### src/rtl/sram_pkg.sv
// Shared types and default widths for the multi-port SRAM front end.
package sram_pkg;

  localparam int unsigned SRAM_ADDR_W = 18;
  localparam int unsigned SRAM_DATA_W = 16;

  typedef enum logic [1:0] {
    StIdle,
    StSetup,
    StAccess,
    StFinish
  } sram_state_e;

endpackage

### src/rtl/rr_arbiter.sv
// Combinational arbiter: round-robin from last_grant+1, or fixed lowest-index priority.
module rr_arbiter #(
  parameter int unsigned N_PORTS = 2,
  parameter int unsigned RR_MODE = 1,
  localparam int unsigned IDX_W  = (N_PORTS > 1) ? $clog2(N_PORTS) : 1
) (
  input  logic [N_PORTS-1:0] req,
  input  logic [IDX_W-1:0]   last_grant,
  output logic [N_PORTS-1:0] gnt,
  output logic [IDX_W-1:0]   gnt_idx,
  output logic               valid
);

  int unsigned cand;

  always_comb begin
    gnt     = '0;
    gnt_idx = '0;
    valid   = 1'b0;
    cand    = 0;
    for (int unsigned i = 0; i < N_PORTS; i++) begin
      // Candidate order wraps modulo N_PORTS; it never exceeds 2*N_PORTS-1.
      cand = ((RR_MODE != 0) ? 32'(last_grant) + 1 : 0) + i;
      if (cand >= N_PORTS) begin
        cand = cand - N_PORTS;
      end
      if (!valid && req[IDX_W'(cand)]) begin
        valid              = 1'b1;
        gnt_idx            = IDX_W'(cand);
        gnt[IDX_W'(cand)]  = 1'b1;
      end
    end
  end

endmodule

### src/rtl/sram_multiport.sv
// Arbitrated multi-requester front end driving an asynchronous SRAM with registered strobes.
module sram_multiport
  import sram_pkg::*;
#(
  parameter int unsigned ADDR_W      = SRAM_ADDR_W,
  parameter int unsigned DATA_W      = SRAM_DATA_W,
  parameter int unsigned N_PORTS     = 2,
  parameter int unsigned WAIT_CYCLES = 1,
  parameter int unsigned RR_MODE     = 1
) (
  input  logic                      clk,
  input  logic                      reset,
  input  logic [N_PORTS-1:0]        req,
  input  logic [N_PORTS-1:0]        we,
  input  logic [N_PORTS*ADDR_W-1:0] addr,
  input  logic [N_PORTS*DATA_W-1:0] wdata,
  output logic [N_PORTS-1:0]        gnt,
  output logic [N_PORTS-1:0]        rvalid,
  output logic [DATA_W-1:0]         rdata,
  output logic                      busy,
  output logic [ADDR_W-1:0]         address_pins,
  output logic [DATA_W-1:0]         data_pins_out,
  input  logic [DATA_W-1:0]         data_pins_in,
  output logic                      data_pins_out_en,
  output logic                      OE,
  output logic                      WE,
  output logic                      CS
);

  localparam int unsigned IDX_W = (N_PORTS > 1) ? $clog2(N_PORTS) : 1;
  localparam int unsigned CNT_W = $clog2(WAIT_CYCLES + 1);

  sram_state_e        state_q, state_d;
  logic [CNT_W-1:0]   cnt_q, cnt_d;
  logic [IDX_W-1:0]   ptr_q, ptr_d;
  logic [N_PORTS-1:0] sel_q, sel_d;
  logic               wr_q, wr_d;
  logic [N_PORTS-1:0] gnt_q, gnt_d;
  logic [N_PORTS-1:0] rvalid_q, rvalid_d;
  logic [DATA_W-1:0]  rdata_q, rdata_d;
  logic [ADDR_W-1:0]  addr_q, addr_d;
  logic [DATA_W-1:0]  dout_q, dout_d;
  logic               oen_q, oen_d;
  logic               oe_q, oe_d;
  logic               we_n_q, we_n_d;
  logic               cs_q, cs_d;

  logic [N_PORTS-1:0] arb_gnt;
  logic [IDX_W-1:0]   arb_idx;
  logic               arb_valid;

  logic [ADDR_W-1:0] addr_arr  [N_PORTS];
  logic [DATA_W-1:0] wdata_arr [N_PORTS];

  for (genvar g = 0; g < N_PORTS; g++) begin : g_unpack
    assign addr_arr[g]  = addr[g*ADDR_W +: ADDR_W];
    assign wdata_arr[g] = wdata[g*DATA_W +: DATA_W];
  end

  rr_arbiter #(
    .N_PORTS (N_PORTS),
    .RR_MODE (RR_MODE)
  ) u_arb (
    .req        (req),
    .last_grant (ptr_q),
    .gnt        (arb_gnt),
    .gnt_idx    (arb_idx),
    .valid      (arb_valid)
  );

  always_comb begin
    state_d  = state_q;
    cnt_d    = cnt_q;
    ptr_d    = ptr_q;
    sel_d    = sel_q;
    wr_d     = wr_q;
    gnt_d    = '0;
    rvalid_d = '0;
    rdata_d  = rdata_q;
    addr_d   = addr_q;
    dout_d   = dout_q;
    oen_d    = oen_q;
    oe_d     = oe_q;
    we_n_d   = we_n_q;
    cs_d     = cs_q;
    case (state_q)
      StIdle, StFinish: begin
        oe_d   = 1'b1;
        we_n_d = 1'b1;
        if (arb_valid) begin
          state_d = StSetup;
          gnt_d   = arb_gnt;
          sel_d   = arb_gnt;
          ptr_d   = arb_idx;
          wr_d    = we[arb_idx];
          addr_d  = addr_arr[arb_idx];
          cs_d    = 1'b0;
          oen_d   = we[arb_idx];
          if (we[arb_idx]) begin
            dout_d = wdata_arr[arb_idx];
          end
        end else begin
          state_d = StIdle;
          cs_d    = 1'b1;
          oen_d   = 1'b0;
        end
      end
      StSetup: begin
        state_d = StAccess;
        cnt_d   = CNT_W'(WAIT_CYCLES - 1);
        if (wr_q) begin
          we_n_d = 1'b0;
        end else begin
          oe_d = 1'b0;
        end
      end
      StAccess: begin
        if (cnt_q == '0) begin
          state_d = StFinish;
          oe_d    = 1'b1;
          we_n_d  = 1'b1;
          if (!wr_q) begin
            rdata_d  = data_pins_in;
            rvalid_d = sel_q;
          end
        end else begin
          cnt_d = cnt_q - CNT_W'(1);
        end
      end
      default: state_d = StIdle;
    endcase
  end

  // Reset drops any in-flight access; the pointer starts at the last port so port 0 wins first.
  always_ff @(posedge clk) begin
    if (reset) begin
      state_q  <= StIdle;
      cnt_q    <= '0;
      ptr_q    <= IDX_W'(N_PORTS - 1);
      sel_q    <= '0;
      wr_q     <= 1'b0;
      gnt_q    <= '0;
      rvalid_q <= '0;
      rdata_q  <= '0;
      addr_q   <= '0;
      dout_q   <= '0;
      oen_q    <= 1'b0;
      oe_q     <= 1'b1;
      we_n_q   <= 1'b1;
      cs_q     <= 1'b1;
    end else begin
      state_q  <= state_d;
      cnt_q    <= cnt_d;
      ptr_q    <= ptr_d;
      sel_q    <= sel_d;
      wr_q     <= wr_d;
      gnt_q    <= gnt_d;
      rvalid_q <= rvalid_d;
      rdata_q  <= rdata_d;
      addr_q   <= addr_d;
      dout_q   <= dout_d;
      oen_q    <= oen_d;
      oe_q     <= oe_d;
      we_n_q   <= we_n_d;
      cs_q     <= cs_d;
    end
  end

  assign gnt              = gnt_q;
  assign rvalid           = rvalid_q;
  assign rdata            = rdata_q;
  assign busy             = (state_q != StIdle);
  assign address_pins     = addr_q;
  assign data_pins_out    = dout_q;
  assign data_pins_out_en = oen_q;
  assign OE               = oe_q;
  assign WE               = we_n_q;
  assign CS               = cs_q;

endmodule

### config.mk
export PLATFORM = asap7
export DESIGN_NAME = sram_multiport
export DESIGN_NICKNAME = d
export VERILOG_FILES = /design/src/rtl/sram_pkg.sv /design/src/rtl/rr_arbiter.sv /design/src/rtl/sram_multiport.sv
export SDC_FILE = /design/constraint.sdc
export NUM_CORES = 1
export LEC_CHECK = 0
export ABC_CLOCK_PERIOD_IN_PS = 200
export BUFFER_PORTS_ARGS = -buffer_cell BUFx3_ASAP7_75t_R
export CAP_MARGIN = 10
export CORE_ASPECT_RATIO = 1.25
export CORE_MARGIN = 1
export CORE_UTILIZATION = 49
export CORNER = BC
export DETAILED_ROUTE_END_ITERATION = 6
export PLACE_DENSITY = 0.82
export SYNTH_ARGS = -nofsm -noshare
export SYNTH_HDL_FRONTEND = slang
export SYNTH_SLANG_ARGS = --single-unit
### constraint.sdc
# times in ps, capacitances in fF
create_clock -name clk -period 200 [get_ports clk]
set_input_delay 10 -clock clk [delete_from_list [all_inputs] [get_ports clk]]
set_output_delay 10 -clock clk [all_outputs]
set_load 2 [all_outputs]
==> results of run 1 <==
==> through the flow <==
step	hold WS, ps	setup WS, ps
final	1.41	6.70
after global routing	0.00101	0.804
after CTS	0.0871	8.24
after detailed placement	25.9	6.05
after floorplan	9.46	28.1
after global placement	25.6	9.74
==> state kept, by name, indices dropped and copies added, names as in the netlist <==
register,flops
CS,1
OE,1
WE,1
address_pins,18
data_pins_out,16
data_pins_out_en,1
gnt,2
ptr_q,1
rdata,16
rvalid,2
sel_q,2
state_q,2
wr_q,1
==> path summary, 6_finish.rpt <==
path / endpoint / slack [ps] / depth (start not counted)
worst min-delay path: data_pins_out[4] / 1 / 4
worst max-delay path: data_pins_out[15] / 7 / 6
worst max register to register: data_pins_out[15] / 7 / 6
worst min register to register: CS / 38 / 1
==> where the power goes <==
| group | internal [mW] | switching (mW) | leakage (nW) |
|---|---|---|---|
| registers | 0.814 | 0.0827 | 10.3 |
| clock network | 0.286 | 0.182 | 1.98 |
| logic | 0.678 | 0.621 | 30.9 |
| total | 1.78 | 0.886 | 43.2 |
==> placed cells by master, fill, tap and decap left out, types with 4 or more instances in the layout <==
cell type / synthesis / final
BUFx3: 3 / 155
BUFx2: 18 / 77
DFFHQNx1: 64 / 64
INVx1: 64 / 64
AND2x2: 38 / 38
NAND2x1: 37 / 37
OA211x2: 37 / 37
OR3x1: 21 / 21
AO21x1: 20 / 20
AND4x1: 16 / 16
AOI211x1: 16 / 16
OA21x2: 4 / 4
BUFx6f: 2 / 4
==> kinds of logic after synthesis <==
family,count (synthesis)
flip-flops,64
AO/OA/AOI/OAI,81
AND/OR/NAND/NOR,117
buffers and inverters,90
XOR/XNOR,1
==> worst max-delay path: stages (launching register included) <==
cell and delay (ps):
DFFHQNx1 50, XNOR2x2 34, OA21x2 33, BUFx3 27
AND4x1 13, BUFx2 14, AOI211x1 10
==> layer usage <==
layer,track usage (%),wire [um]
M6,0,0
M5,5.68,83
M7,0,0
M3,22.5,567
M4,3.45,108
M2,20.1,361
==> cell type report <==
cell class / instances / area, um^2 / area share [%]
timing repair buffer: 227 / 19.1 / 29.1
clock buffer: 15 / 2.23 / 3.40
tap: 76 / 2.22 / 3.38
inverter: 65 / 2.86 / 4.36
sequential: 64 / 18.7 / 28.5
clock inverter: 1 / 0.0729 / 0.111
multi-input combinational: 199 / 20.4 / 31.2
==> repair_timing <==
item | 4_1_cts | 5_1_grt
setup endpoints to repair | 0 | 3
hold endpoints to repair | 35 | 0
hold buffers | 68 | 0
==> results_dict.tcl, run 1 <==
set metrics [dict create \
    status "finished clean" \
    ant_nets 0 \
    cp_max_fo 18 \
    vdd_drop_max_uv 12000 \
    finalCritPeriodShare_pct 96.7 \
    hold_path.class "input pin to flip-flop" \
    cts_made_buffers 9 \
    grt_pass1_vias 4021 \
    cts.reportedPaths.clkPinSlew_ps 24 \
    hp-start "wdata[20]" \
    synthAdderAreaFrac_pct 0 \
    power_density_mw_per_mm2 40600 \
    gp_congestion 0.533 \
    ios 149 \
    fin_worst_skew_ps 3.10 \
    numClockSinks 64 \
    syn_area_um2 44.0 \
    cp-end-kind "flip-flop" \
    synth_flop_cell "DFFHQNx1" \
    crit_path_start "state_q[0]" \
    fin_total_pwr_mw 2.66 \
    drt_wl_total_um 1120 \
    fin_nets 656 \
    max_freq_ghz 5.17 \
    maxSlewViolCount 0 \
    yosys.area.top_type "DFFHQNx1" \
    synth_compound_area_share_pct 22.1 \
    synth_comb_area_leader "simple AND/OR/NAND/NOR gates" \
    max_slew.worst_pin.slew_ps 89.0 \
    placed_area_um2 58.3 \
    final_util_pct 75.9 \
    async_flop_share_pct 0 \
    floorplan.initialDensity_pct 51.0 \
    synth_seq_cells 64 \
    synth_warnings 1 \
    synth.area.top_cells "DFFHQNx1, OA211x2, AND2x2, NAND2x1, AOI211x1" \
    p_leak_nw 43.2 \
    ys_types 22 \
    die_h_um 12.6 \
    ctsResizeCount 0 \
    yosysSeqAreaShare_pct 42.4 \
    grtUsageTotal_pct 10.6 \
    cts_setup_buffers 0 \
    hpwl_um 785 \
    portBuffers 148 \
    die_area_um2 132 \
    finalCriticalPeriod_ps 193 \
    netlist.area_leader.share_pct 42.4 \
    maxSlewHeadroom_pct 72.2 \
    final_area_um2 65.6 \
    clock-root-buffer "BUFx2" \
    netlist_instances 353 \
    die_x_um 10.5 \
    rows 38 \
    hold_violations 0 \
    r2r_start "state_q[0]" \
    yosys-top-cells-count "DFFHQNx1, INVx1, AND2x2" \
    rsz0062_at_grt "no" \
    wire_per_inst_um 1.73 \
    setup_viol 0 \
    diodes 0 \
    drt_iter0_markers 70 \
    syn_avg_cell_area_um2 0.125 \
    path_class "flip-flop to flip-flop" \
    drive_above_1_share_pct 56.9 \
    core_area_um2 86.4 \
    tns_ps 0 \
    grt_pass1_wl_um 1830 \
    htree_levels 3 \
    area_growth_pct 48.9 \
    dr.pass1.iters 3 \
    startpoint_type "flip-flop" \
    cts_buffer_depth 2 \
    cp.required_ps 233 \
    cap_violations 0 \
    synth-xor-area-share_pct 0.364 \
    grt_max_degree 37 \
    fill_cells 441 \
    insertion_delay_ps 45 \
    vias 3858 \
    cts_tree "built" \
    yosys.area_share.simple_pct 23.9 \
    gr-total-overflow 0 \
    synthesis.nets 443 \
    drc 0 \
    dp.cells 563 \
    viasPerCell 5.96 \
    crit_arrival_ps 227 \
    stdcell_count 647 \
]
No activity file was read; power rests on OpenSTA's default activity.
==> run 2, diff against run 1 <==
ABC_AREA = 1   (was default)
CORE_ASPECT_RATIO = default   (was 1.25)
CORE_UTILIZATION = 50   (was 49)
==> run 2 against run 1 <==
Net effect:
- clock skew rose by 0.78 ps
- power is 6.1% lower
- combinational power is 3% higher
- fmax increased by 1.4%
- flip-flop and latch count is the same
- clock-buffer cell count decreased by 3
- cell count grew 15%
- die area is 3.4% higher
- critical path type unchanged
- critical endpoint is now data_pins_out[10]
- largest cell class is now buffers
- largest power group unchanged
==> results_dict.tcl, run 2 <==
set metrics [dict create \
    status "finished clean" \
    drt_wl_total_um 1210 \
    hold_path.class "input pin to flip-flop" \
    synthesis.nets 477 \
    async_flop_share_pct 0 \
    finalCritPeriodShare_pct 95.3 \
    crit_arrival_ps 226 \
    die_area_um2 136 \
    place_ws_ps 13.5 \
    floorplan.initialDensity_pct 51.6 \
    rsz0062_at_grt "no" \
    cap_violations 0 \
    cp_max_fo 22 \
    crit_family "simple AND/OR/NAND/NOR gates" \
    synth_flop_cell "DFFHQNx1" \
    maxSlewViolCount 0 \
    maxSlewHeadroom_pct 78.6 \
    largest_reg_flops 18 \
    cp-end-kind "flip-flop" \
    die_h_um 11.7 \
    gp_congestion 0.563 \
    startpoint_type "flip-flop" \
    ctsResizeCount 0 \
    r2r_start "state_q[0]" \
    syn_area_um2 46.9 \
    wire_per_inst_um 1.62 \
    power_density_mw_per_mm2 34600 \
    cts_buffer_depth 2 \
    wl_m2_um 377 \
    portBuffers 148 \
    crit_cells 6 \
    critPathSlowestCell "DFFHQNx1" \
    yosys.area.top_type "DFFHQNx1" \
    yosysMostFrequentCell "INVx1" \
    p_leak_nw 44.4 \
    cts.reportedPaths.clkPinSlew_ps 26 \
    max_freq_ghz 5.25 \
    synth_warnings 1 \
    wl_m4_um 128 \
    grtUsageTotal_pct 11.0 \
    numClockSinks 64 \
    hold_violations 0 \
    insertion_delay_ps 45 \
    drc 0 \
    path_class "flip-flop to flip-flop" \
    cp.required_ps 236 \
    setup_viol 0 \
    viasPerCell 5.69 \
    vias 4247 \
    regToRegSetupSlack_ps 9 \
    clock-root-buffer "BUFx2" \
    layout_commonest_cell "BUFx3" \
    hold_buffers 125 \
    max_slew.worst_pin.slew_ps 68.3 \
    reg2reg_depth 6 \
    fin_ws_ps 9.43 \
    crit_chain "XOR2x1 -> NOR2x2 -> OAI21x1 -> BUFx3 -> AND2x2 -> NOR2x2" \
    htree_levels 3 \
    timing.rr.end "data_pins_out[10]" \
    cts_setup_buffers 0 \
    grt_pass1_wl_um 1960 \
    synth_seq_cells 64 \
    gr-total-overflow 0 \
    area_growth_pct 54.3 \
    max_stage_delay_ps 52 \
    path_common_cell "NOR2x2" \
    route.m3.wl_um 616 \
    crit_path_end "data_pins_out[10]" \
    syn_avg_cell_area_um2 0.121 \
    core_area_um2 90.8 \
    diodes 0 \
    ys_types 21 \
    ios 149 \
    drt_iter0_markers 57 \
    crit_path_start "state_q[0]" \
    tns_ps 0 \
    fin_worst_skew_ps 3.89 \
    dr.pass1.iters 4 \
    synth.area.top_cells "DFFHQNx1, OAI21x1, NAND2x1, INVx1, OA21x2" \
    grt_max_degree 24 \
    final_cell_mix "BUFx3, BUFx2, INVx1, DFFHQNx1, OAI21x1" \
    path_buf_inv 1 \
    rows 35 \
    netlist.area_leader.share_pct 39.8 \
    ant_nets 0 \
    fin_nets 761 \
    yosys-top-cells-count "INVx1, DFFHQNx1, OAI21x1" \
    grt_pass1_vias 4438 \
    drive_above_1_share_pct 55.9 \
    die_x_um 11.7 \
    vdd_drop_max_uv 11900 \
    hpwl_um 790 \
    cts_made_buffers 9 \
    finalCriticalPeriod_ps 191 \
    netlist_instances 387 \
    yosysSeqAreaShare_pct 39.8 \
    cts_tree "built" \
]
[run 2: cell count changes after synthesis, sizes merged, moves of 8 or more]
cell,change
OR3,-20
NAND2,+8
AND2,-21
INV,+21
NOR2,+22
OAI21,+62
OA211,-37
AND4,-16
OA21,+30
AOI211,-16
[run 2: layout make-up]
| type | instances | area (um^2) |
|---|---|---|
| fillers | 406 | 18.5 |
| repair buffers | 292 | 23.7 |
| clock buffers | 12 | 1.01 |
| inverters | 86 | 3.78 |
| well taps | 70 | 2.04 |
| flip-flops and latches | 64 | 18.7 |
| multi-input cells | 218 | 22.8 |
| clock inverters | 4 | 0.321 |
[run 2: worst min-delay path by stage]
stage / start / end / depth (start not counted)
final: addr[5] / address_pins[5] / 5
after global routing: data_pins_in[8] / rdata[8] / 4
after CTS: wdata[31] / data_pins_out[15] / 5
after detailed placement: addr[30] / address_pins[12] / 3
after global placement: addr[26] / address_pins[8] / 3
after floorplan: addr[18] / address_pins[0] / 2
[run 2: per-stage QoR]
step	area (um^2)	std cells	hold WS [ps]	util (%)	power [mW]
2_1_floorplan	46.9	387	14.0	-	1.73
3_3_place_gp	61.4	598	26.0	67.6	2.08
3_5_place_dp	61.4	598	26.1	67.6	2.09
4_1_cts	71.8	739	-9.63	79.1	2.49
5_1_grt	72.3	746	0.102	79.6	2.58
6_report	72.3	746	1.41	79.6	2.50
[run 2: logic make-up (layout without fill, tap and decap cells)]
group,after synthesis,in the layout,synth area share (%)
and+or+nand+nor,90,90,18.9
AOI/OAI and AO/OA,127,127,29.4
buffers and inverters,105,394,11.6
xor gates and xnor gates,1,1,0.373
DFF,64,64,39.8
[run 2: where the power goes]
part / internal [mW] / switching, mW
registers: 0.788 / 0.0742
clock network: 0.108 / 0.186
logic: 0.653 / 0.692
[run 2: worst reg2reg max path: cells and delay by family, from the launching register on]
kind	cells	stage delay [ps]
AOI/OAI and AO/OA	1	14
xor gates and xnor gates	1	27
buffers and inverters	1	29
DFF	1	52
and+or+nand+nor	3	61
[run 2: routing by layer]
layer | vias up | global-route usage [%] | part of all wire [%]
M1 | 1756 | - | -
M2 | 2148 | 20.1 | 31
M3 | 259 | 24.6 | 51
M4 | 84 | 4.14 | 11
M5 | 0 | 4.62 | 7.0
M6 | 0 | 0 | 0
M7 | - | 0 | 0
==> run 3, diff against run 2 <==
ABC_CLOCK_PERIOD_IN_PS = 220   (was 200)
PLACE_DENSITY = 0.91   (was 0.82)
clock period = 220 ps   (was 200 ps; I/O delays follow)
==> run 3 against run 2 <==
Net effect:
- power down 2.1%
- non-clock buffer count is 2 lower
- register-to-register slack improved by 9.8 ps
- worst setup slack better by 9.8 ps
- first-iteration DRC count increased by 56%
- global-route usage is 0.19 points higher
- die area stayed put
- fmax decreased by 5.1%
- clock-buffer cell count rose by 3
- largest power group unchanged
- highest routed layer unchanged
==> results_dict.tcl, run 3 (synthesis gave the netlist of run 2 again) <==
set metrics [dict create \
    cts.reportedPaths.clkPinSlew_ps 26 \
    place_ws_ps 35.3 \
    power.switching_mw 0.870 \
    fill_cells 347 \
    dr.pass1.iters 2 \
    crit_arrival_ps 238 \
    numClockSinks 64 \
    ant_nets 0 \
    largest_reg_flops 18 \
    power_density_mw_per_mm2 33400 \
    drc 0 \
    p_leak_nw 45.5 \
    cp.required_ps 257 \
    diodes 0 \
    floorplan.initialDensity_pct 51.6 \
    fin_worst_skew_ps 3.96 \
    whs_ps 2.85 \
    hold_violations 0 \
    die_x_um 11.7 \
    hp-start "data_pins_in[2]" \
    ios 149 \
    rows 35 \
    vdd_drop_max_uv 11100 \
    final_area_um2 73.2 \
    drt_wl_total_um 1270 \
    cap_violations 0 \
    drt_iter0_markers 89 \
    startpoint_type "flip-flop" \
    setup_viol 0 \
    p_clk_share_pct 18.0 \
    cp-end-kind "flip-flop" \
    path_class "flip-flop to flip-flop" \
    tns_ps 0 \
    grt_pass1_vias 4496 \
    fin_ws_ps 19.2 \
    placed_area_um2 61.1 \
    finalCritPeriodShare_pct 91.3 \
    multi_input_area_um2 22.8 \
    r2r_start "state_q[0]" \
    status "finished clean" \
    htree_levels 3 \
    p_seq_share_pct 32.1 \
    pwr-share-comb_pct 49.9 \
    drive_above_1_share_pct 55.8 \
    max_freq_ghz 4.98 \
    vias 4302 \
    hold_path.class "input pin to flip-flop" \
    cts_buffer_depth 2 \
    wire_per_inst_um 1.70 \
    crit_path_start "state_q[0]" \
    final_util_pct 80.6 \
    layout_commonest_cell "BUFx3" \
    clock-root-buffer "BUFx2" \
    portBuffers 148 \
    viasPerCell 5.78 \
    gr-total-overflow 0 \
    cts_made_buffers 9 \
    grt_max_degree 31 \
    die_h_um 11.7 \
    cp_max_fo 15 \
    cts_tree "built" \
    fin_nets 759 \
    die_area_um2 136 \
    maxSlewViolCount 0 \
    p_int_mw 1.58 \
    seq_area_um2 18.7 \
    max_slew.worst_pin.slew_ps 87.0 \
    hpwl_um 781 \
    grt_pass1_wl_um 1970 \
    insertion_delay_ps 45 \
    gp_congestion 0.536 \
    switching_share_pct 35.5 \
    final_cell_mix "BUFx3, BUFx2, INVx1, DFFHQNx1, OAI21x1" \
    cts_setup_buffers 0 \
    core_area_um2 90.8 \
    area_growth_pct 56.2 \
    rsz0062_at_grt "no" \
    finalCriticalPeriod_ps 201 \
    maxSlewHeadroom_pct 72.8 \
    grtUsageTotal_pct 11.2 \
]
==> run 3: cell types whose count changed in the layout (fill, tap and decap cells not counted), sizes merged <==
cell / delta
INV: -3
BUF: +1
==> run 3: power by group through the flow <==
stage,Combinational [mW],Clock [mW],Sequential [mW]
floorplan,0.779,0,0.796
global placement,1.07,0,0.801
detailed placement,1.08,0,0.804
CTS,1.20,0.441,0.784
global route,1.27,0.457,0.794
finish,1.22,0.441,0.786
==> run 3: per-stage QoR <==
step / cells / power [mW]
2_1_floorplan: 387 / 1.57
3_3_place_gp: 594 / 1.87
3_5_place_dp: 594 / 1.89
4_1_cts: 733 / 2.43
5_1_grt: 744 / 2.52
6_report: 744 / 2.45
==> run 3: path summary, 6_finish.rpt <==
kind	end	slack, ps	cells past startpoint
worst min register to register	data_pins_out_en	38	1
worst max register to register	address_pins[3]	19	6
worst min-delay path	rdata[2]	3	4
worst max-delay path	address_pins[3]	19	6
==> run 3: worst max-delay path: stages, from the launching register on <==
cell and delay (ps):
DFFHQNx1 52, XOR2x1 27, NOR2x2 23, NAND2x2 19, BUFx3 35, OAI21x1 16
BUFx2 16
==> run 3: area by class of cell <==
cell class              count  area share, %
flip-flops and latches     64           25.5
repair buffers            290           32.2
well taps                  70           2.79
clock inverters             1         0.0995
multi-input cells         218           31.1
clock buffers              15           3.14
inverters                  86           5.16
==> run 3: layer usage <==
layer / vias up / track usage [%] / wire [um]
M1: 1752 / - / -
M2: 2179 / 19.9 / 379
M3: 277 / 25.1 / 669
M4: 94 / 4.43 / 134
M5: 0 / 4.99 / 83
M6: 0 / 0 / 0
M7: - / 0 / 0
==> run 3: what timing repair did <==
item / CTS / global route
endpoints found under the hold margin: 54 / 9
gates resized for setup: 0 / 0
hold buffers: 123 / 11
